[src/rtl/snake_tail_eraser.sv]
// snake_tail_eraser: consumer end of the snake-body coordinate FIFO.
// On each game step it pops the tail segment and issues a one-pixel clear
// request to the framebuffer arbiter. Pending growth credits suppress the
// pop, so the snake lengthens by one segment per credit.
//
// Ports:
//   clk, rstn           clock, asynchronous active-low reset
//   tick                one-cycle game-step pulse
//   grow                one-cycle food-eaten pulse, adds a growth credit
//   fifo_data/empty     show-ahead FIFO head word and empty flag
//   fifo_read           one-cycle pop strobe
//   fb_req/x/y/color    erase write request to the framebuffer arbiter
//   fb_ack              arbiter accept, one cycle
//   busy                high whenever the FSM is not idle
//   underflow, overrun  sticky error flags, cleared only by reset
//   erase_count         acked-erase counter (only with SNAKE_TAIL_ERASE_CNT_EN)
//
// Build option: define SNAKE_TAIL_ERASE_CNT_EN to add erase_count.

module snake_tail_eraser #(
  parameter int unsigned DATA_WIDTH = 16,
  parameter int unsigned GROW_W     = 4,
  parameter logic [2:0]  BG_COLOR   = 3'b000
) (
  input  logic                    clk,
  input  logic                    rstn,
  input  logic                    tick,
  input  logic                    grow,
  input  logic [DATA_WIDTH-1:0]   fifo_data,
  input  logic                    fifo_empty,
  output logic                    fifo_read,
  output logic                    fb_req,
  output logic [DATA_WIDTH/2-1:0] fb_x,
  output logic [DATA_WIDTH/2-1:0] fb_y,
  output logic [2:0]              fb_color,
  input  logic                    fb_ack,
  output logic                    busy,
  output logic                    underflow,
`ifdef SNAKE_TAIL_ERASE_CNT_EN
  output logic [15:0]             erase_count,
`endif
  output logic                    overrun
);

  localparam int unsigned HALF_W = DATA_WIDTH / 2;
  localparam logic [GROW_W-1:0] GROW_MAX = {GROW_W{1'b1}};

  typedef enum logic [1:0] {
    S_IDLE  = 2'd0,
    S_POP   = 2'd1,
    S_ERASE = 2'd2
  } state_t;

  state_t                state;
  logic [GROW_W-1:0]     grow_cnt;
  logic [GROW_W-1:0]     grow_cnt_nxt;
  logic [DATA_WIDTH-1:0] tail;
  logic                  credit_avail;
  logic                  consume;

  // A credit is available if one is banked or one arrives this cycle.
  assign credit_avail = (grow_cnt != '0) || grow;
  assign consume      = tick && (state == S_IDLE) && credit_avail;

  // Growth-credit update: a grow coincident with a consumed tick nets to zero.
  always_comb begin
    grow_cnt_nxt = grow_cnt;
    if (consume) begin
      if (!grow) grow_cnt_nxt = grow_cnt - GROW_W'(1);
    end else if (grow && (grow_cnt != GROW_MAX)) begin
      grow_cnt_nxt = grow_cnt + GROW_W'(1);
    end
  end

  // FSM with registered strobes; outputs mirror the state they belong to.
  always_ff @(posedge clk or negedge rstn) begin
    if (!rstn) begin
      state     <= S_IDLE;
      grow_cnt  <= '0;
      tail      <= '0;
      fifo_read <= 1'b0;
      fb_req    <= 1'b0;
      busy      <= 1'b0;
      underflow <= 1'b0;
      overrun   <= 1'b0;
    end else begin
      grow_cnt <= grow_cnt_nxt;
      case (state)
        S_IDLE: begin
          if (tick && !credit_avail) begin
            if (fifo_empty) begin
              underflow <= 1'b1;
            end else begin
              state     <= S_POP;
              fifo_read <= 1'b1;
              busy      <= 1'b1;
            end
          end
        end
        S_POP: begin
          // FIFO word is still the show-ahead head during the pop cycle.
          tail      <= fifo_data;
          fifo_read <= 1'b0;
          fb_req    <= 1'b1;
          state     <= S_ERASE;
          if (tick) overrun <= 1'b1;
        end
        S_ERASE: begin
          if (tick) overrun <= 1'b1;
          if (fb_ack) begin
            fb_req <= 1'b0;
            busy   <= 1'b0;
            state  <= S_IDLE;
          end
        end
        default: begin
          state     <= S_IDLE;
          fifo_read <= 1'b0;
          fb_req    <= 1'b0;
          busy      <= 1'b0;
        end
      endcase
    end
  end

  assign fb_x     = tail[DATA_WIDTH-1:HALF_W];
  assign fb_y     = tail[HALF_W-1:0];
  assign fb_color = BG_COLOR;

`ifdef SNAKE_TAIL_ERASE_CNT_EN
  // Counts accepted erase writes; wraps naturally at 16 bits.
  always_ff @(posedge clk or negedge rstn) begin
    if (!rstn) begin
      erase_count <= '0;
    end else if ((state == S_ERASE) && fb_ack) begin
      erase_count <= erase_count + 16'd1;
    end
  end
`endif

endmodule

[config.mk]
export PLATFORM = asap7
export DESIGN_NAME = snake_tail_eraser
export DESIGN_NICKNAME = d
export VERILOG_FILES = /design/src/rtl/snake_tail_eraser.sv
export SDC_FILE = /design/constraint.sdc
export NUM_CORES = 1
export LEC_CHECK = 0
export BUFFER_PORTS_ARGS = -buffer_cell BUFx2_ASAP7_75t_R
export CORE_UTILIZATION = 40
export CORNER = BC
export CTS_CLUSTER_SIZE = 8
export DETAILED_ROUTE_END_ITERATION = 10
export PLACE_DENSITY_LB_ADDON = 0.12
export SYNTH_ARGS = -nofsm -noshare
export SYNTH_HDL_FRONTEND = slang
export SYNTH_SLANG_ARGS = --single-unit
[constraint.sdc]
# times in ps, capacitances in fF
create_clock -name clk -period 160 [get_ports clk]
set_input_delay 8 -clock clk [delete_from_list [all_inputs] [get_ports clk]]
set_output_delay 8 -clock clk [all_outputs]
set_load 10 [all_outputs]
==> results.json, run 1 <==
{
  "cts_num_sinks": 27,
  "yosys_warnings": 1,
  "relSlewSlack_pct": 72.5,
  "required_ps": 187,
  "drt_iter0_drc": 17,
  "cp_slowest_stage_delay_ps": 57,
  "final-hold-violation-count": 0,
  "h-tree-depth": 1,
  "synth.top_cells.by_area": "DFFASRHQNx1 52%, AO21x1 11%, NOR2x1 7.5%",
  "crit_path_end_kind": "register",
  "worstPathMaxFanout": 9,
  "crit_type": "register to register",
  "worst_pin_slew_ps": 88.0,
  "grt_overflow": 0,
  "dp_hpwl_um": 275,
  "ys.flop_type": "DFFASRHQNx1",
  "synth_top_area_cell": "DFFASRHQNx1",
  "hold_path.class": "input pin to asynchronous set/reset pin",
  "yosys.area.top_type_share_pct": 51.7,
  "coreArea_um2": 47.0,
  "fmax_mhz": 6330,
  "remaining_drc_errors": 0,
  "gp_congestion": 0.504,
  "most-common-layout-cells": "84 x BUFx2, 28 x INVx1, 27 x DFFASRHQNx1, 27 x TIEHIx1, 24 x AO21x1",
  "final_common_cell": "BUFx2",
  "yosysSeqAreaShare_pct": 51.7,
  "fin_skew_ps": 2.98,
  "reg2reg_from": "state[0]",
  "slew_violations": 0,
  "status": "finished, final reports clean",
  "synth_area_um2": 19.8,
  "drive_gt1_share_pct": 45.2,
  "drt_pass1_iterations": 3,
  "clk_latency_ps": 36,
  "synth_cell_types": 30,
  "setup_viol_count_final": 0,
  "rsz0062_at_grt": "true",
  "vdd_ir_drop_max_mv": 7.99,
  "period_share_pct": 98.7,
  "synth_seq_cells": 27,
  "start_kind": "register",
  "cts_buffers": 3,
  "nets": 271,
  "setup_tns_ps": 0,
  "cts_buffer_depth": 2,
  "die_width_um": 9.04,
  "rr_endpoint": "grow_cnt[0]",
  "slowest_stage": "DFFASRHQNx1",
  "p_leak_uw": 0.0130,
  "fillerInstances": 257,
  "arrival_ps": 185,
  "rows": 25,
  "async_flop_share_pct": 100,
  "power_density_nw_per_um2": 53500,
  "wire_per_inst_um": 1.27,
  "finalWirelength_um": 379,
  "grt_max_degree": 34,
  "die_h_um": 9.04,
  "port_buffers": 42,
  "grt_pass1_wl_um": 613,
  "dieArea_um2": 81.7,
  "cts_tree": "done",
  "clk_pin_slew_ps": 31,
  "crit_chain": "NAND3x2 -> BUFx3 -> NAND3x1 -> OA21x2 -> XNOR2x2",
  "cap_violations": 0,
  "track_usage_pct": 5.95,
  "io-pin-count": 46,
  "antenna_cells": 0,
  "syn_to_final_growth_pct": 44.3,
  "fin_area_um2": 28.6,
  "num_vias": 1537,
  "p_total_uw": 1530,
  "final_antenna_net_count": 0,
  "start_util_pct": 42.1,
  "r2r_cells": 5,
  "r2r_slack_ps": 2,
  "cts-root-buf": "BUFx2",
  "drt-vias-per-instance": 5.16,
  "finalCriticalPeriod_ps": 158,
  "grt_pass1_vias": 1518,
  "syn_inst": 137,
  "synth.avg_cell_area_um2": 0.145,
  "place_area_um2": 25.3
}
## worst max-delay path, delay by kind of cell, from the launching register on
kind | cells | cell delay [ps]
compound gates | 1 | 14
buf+inv | 1 | 20
simple gates | 2 | 36
flops | 1 | 57
xor+xnor | 1 | 20
## power by group
| part | internal (uW) | switching (uW) |
|---|---|---|
| Clock | 33.7 | 71.4 |
| Combinational | 331 | 581 |
| Sequential | 417 | 95.5 |
| Total | 782 | 747 |
## cell families (layout without fill, tap and decap cells)
logic type             after synthesis  count (layout)  synth area share (%)
AND/OR/NAND/NOR                     32              32                  18.7
AO/OA/AOI/OAI                       35              35                  16.9
other                                2              30                 0.442
XOR/XNOR                             2               2                  1.62
buffers and inverters               39             122                  10.7
flip-flops                          27              27                  51.7
## sequential cells by signal, indices dropped and copies added (netlist names)
name and count:
underflow 1, state 2, overrun 1, busy 1
tail 16, grow_cnt 4, fb_req 1, fifo_read 1
## area by class of cell
type                            count  area, um^2  share of cell area, %
Sequential cell                    27        10.2                   35.8
Multi-Input combinational cell     69        7.41                   25.9
Timing Repair Buffer               88        6.53                   22.8
Tap cell                           50        1.46                   5.10
Inverter                           30        1.36                   4.74
Tie cell                           30        1.31                   4.59
Clock buffer                        4       0.292                   1.02
## timing repair
action | 4_1_cts | 5_1_grt
hold endpoints to repair | 49 | 0
hold buffers | 38 | 0
endpoints found under the setup margin | 0 | 14
resized for setup | 0 | 1
setup buffers | 0 | 2
## Yosys cell counts (2+ instances only)
cell type and instances:
BUFx3 3, AND5x2 2, BUFx2 5, DFFASRHQNx1 27, OAI21x1 2, NOR2x1 17
OA21x2 6, OR4x2 2, AO21x1 24, INVx1 29
## routing by layer
layer | global-route usage, % | vias up | routed length (um) | part of all wire (%)
M1 | - | 620 | - | -
M2 | 11.0 | 809 | 126 | 33
M3 | 13.2 | 78 | 199 | 53
M4 | 2.34 | 30 | 30 | 7.9
M5 | 2.34 | 0 | 22 | 5.8
M6 | 0 | 0 | 0 | 0
M7 | 0 | - | 0 | 0
## how the worst max path moves through the flow
| stage | start | end | slack [ps] | depth (start not counted) |
|---|---|---|---|---|
| 2_1_floorplan | state[0] | grow_cnt[1] | 6 | 5 |
| 3_3_place_gp | state[0] | grow_cnt[0] | 8 | 5 |
| 3_5_place_dp | state[0] | grow_cnt[0] | 5 | 5 |
| 4_1_cts | state[0] | grow_cnt[1] | 0.7 | 4 |
| 5_1_grt | state[0] | grow_cnt[0] | -1 | 5 |
| 6_report | state[0] | grow_cnt[0] | 2 | 5 |
## through the flow
stage	hold WS (ps)	utilization, %	setup slack, ps	cells
5_1_grt	2.00	60.8	-1.22	298
3_3_place_gp	22.8	53.9	8.48	254
3_5_place_dp	22.9	53.9	5.36	254
6_report	3.21	60.8	2.01	298
4_1_cts	2.63	60.4	0.748	296
2_1_floorplan	-8.90	-	5.74	165
(Power assumes the default switching activity.)
==> run 2: changes to the inputs <==
==> constraint.sdc (replaced) <==
# times in ps, capacitances in fF
create_clock -name clk -period 170 [get_ports clk]
set_input_delay 8.5 -clock clk [delete_from_list [all_inputs] [get_ports clk]]
set_output_delay 8.5 -clock clk [all_outputs]
set_load 10 [all_outputs]
==> results.json, run 2 (same netlist as run 1, synthesis figures left out) <==
{
  "finalCriticalPeriod_ps": 160,
  "regMostFlops": "tail",
  "sw_frac_of_total_pct": 48.3,
  "required_ps": 199,
  "num_vias": 1516,
  "track_usage_pct": 6.10,
  "timing.critical_path.max_delay_family": "flip-flops",
  "dp_hpwl_um": 279,
  "final_antenna_net_count": 0,
  "multi_input_area_um2": 7.38,
  "grt_overflow": 0,
  "crit_type": "register to register",
  "timing.critical_path.buf_inv": 0,
  "utilization_pct": 60.3,
  "drt_iter0_drc": 64,
  "coreArea_um2": 47.0,
  "period_share_pct": 94.0,
  "slew_violations": 0,
  "die_width_um": 9.04,
  "nets": 267,
  "worstPathMaxFanout": 10,
  "grt_pass1_vias": 1537,
  "finalWirelength_um": 386,
  "most-common-layout-cells": "83 x BUFx2, 29 x INVx1, 27 x DFFASRHQNx1, 27 x TIEHIx1, 24 x AO21x1",
  "wire_per_inst_um": 1.31,
  "worst_pin_slew_ps": 86.4,
  "arrival_ps": 189,
  "holdWs_ps": 0.813,
  "p_sw_uw": 707,
  "final-hold-violation-count": 0,
  "syn_to_final_growth_pct": 43.1,
  "grt_pass1_wl_um": 632,
  "crit_path_end_kind": "register",
  "pwr-share-comb_pct": 57.3,
  "power_frac_seq_pct": 33.3,
  "hold_path.class": "input pin to asynchronous set/reset pin",
  "setup_tns_ps": 0,
  "largest_reg_flops": 16,
  "dieArea_um2": 81.7,
  "cts-root-buf": "BUFx2",
  "die_h_um": 9.04,
  "clk_latency_ps": 37,
  "start_kind": "register",
  "cts_tree": "done",
  "post_cts_resized": 0,
  "final-seq-area_um2": 10.2,
  "clk_pin_slew_ps": 34,
  "gp_congestion": 0.537,
  "post-cts-setup-buffers": 0,
  "cts_buffer_depth": 2,
  "holdBufCountCts": 38,
  "relSlewSlack_pct": 73.0,
  "drt_pass1_iterations": 3,
  "final_common_cell": "BUFx2",
  "port_buffers": 42,
  "power_density_nw_per_um2": 51600,
  "rows": 25,
  "cp_slowest_stage_delay_ps": 59,
  "rsz0062_at_grt": "false",
  "cts_buffers": 3,
  "grt_max_degree": 34,
  "setup_slack_ps": 10.2,
  "fmax_mhz": 6260,
  "top_regs": "tail x16, grow_cnt x4, state x2",
  "remaining_drc_errors": 0,
  "drive_gt1_share_pct": 43.9,
  "cap_violations": 0,
  "setup_viol_count_final": 0,
  "slowest_stage": "DFFASRHQNx1",
  "fin_skew_ps": 3.64,
  "drt-vias-per-instance": 5.16,
  "status": "finished, final reports clean",
  "io-pin-count": 46,
  "internal_power_uw": 756,
  "antenna_cells": 0,
  "p_leak_uw": 0.0127,
  "vdd_ir_drop_max_mv": 7.69,
  "h-tree-depth": 1,
  "cts_num_sinks": 27,
  "start_util_pct": 42.1,
  "pre_cts_ws_ps": 12.0,
  "crit_chain": "NAND3x2 -> OR2x4 -> OA21x2 -> XNOR2x2",
  "power.share.clock_pct": 9.4,
  "fillerInstances": 265
}
[run 2: layout make-up]
type	instances	area share, %
Clock buffer	4	1.59
Inverter	30	4.73
Multi-Input combinational cell	69	26.0
Sequential cell	27	36.1
Tap cell	50	5.14
Tie cell	30	4.63
Timing Repair Buffer	84	21.8
[run 2: layer usage]
metal	part of all wire, %	vias up	GRT usage [%]	wire length [um]
M6	0	0	0	0
M1	-	612	-	-
M4	8.5	29	2.08	33
M2	34	802	11.8	132
M7	0	-	0	0
M3	54	73	13.8	207
M5	3.4	0	1.80	13
[run 2: worst paths after layout]
path	from	endpoint	slack, ps	cells after the start
max	state[0]	grow_cnt[0]	10	4
min	rstn	grow_cnt[1]	0.8	3
max reg2reg	state[0]	grow_cnt[0]	10	4
min reg2reg	underflow	underflow	48	2
max in group asynchronous	rstn	tail[3]	148	3
min in group clk	fifo_data[2]	tail[2]	4	4
[run 2: power groups by stage]
stage	Sequential [uW]	Combinational [uW]	Clock (uW)
final	487	839	137
after global routing	494	865	147
after CTS	488	842	140
after detailed placement	495	821	0
after global placement	491	814	0
after floorplan	484	659	0
[run 2: stage by stage]
| stage | area (um^2) | power, uW | instances |
|---|---|---|---|
| floorplan | 21.0 | 1140 | 165 |
| global placement | 25.1 | 1300 | 252 |
| detailed placement | 25.1 | 1320 | 252 |
| CTS | 28.4 | 1470 | 294 |
| global route | 28.4 | 1510 | 294 |
| finish | 28.4 | 1460 | 294 |
[run 2: worst register-to-register path, delay by kind of cell, from the launching register on]
family	cells	stage delay (ps)
compound gates	1	16
xor+xnor	1	20
flops	1	59
simple gates	2	57
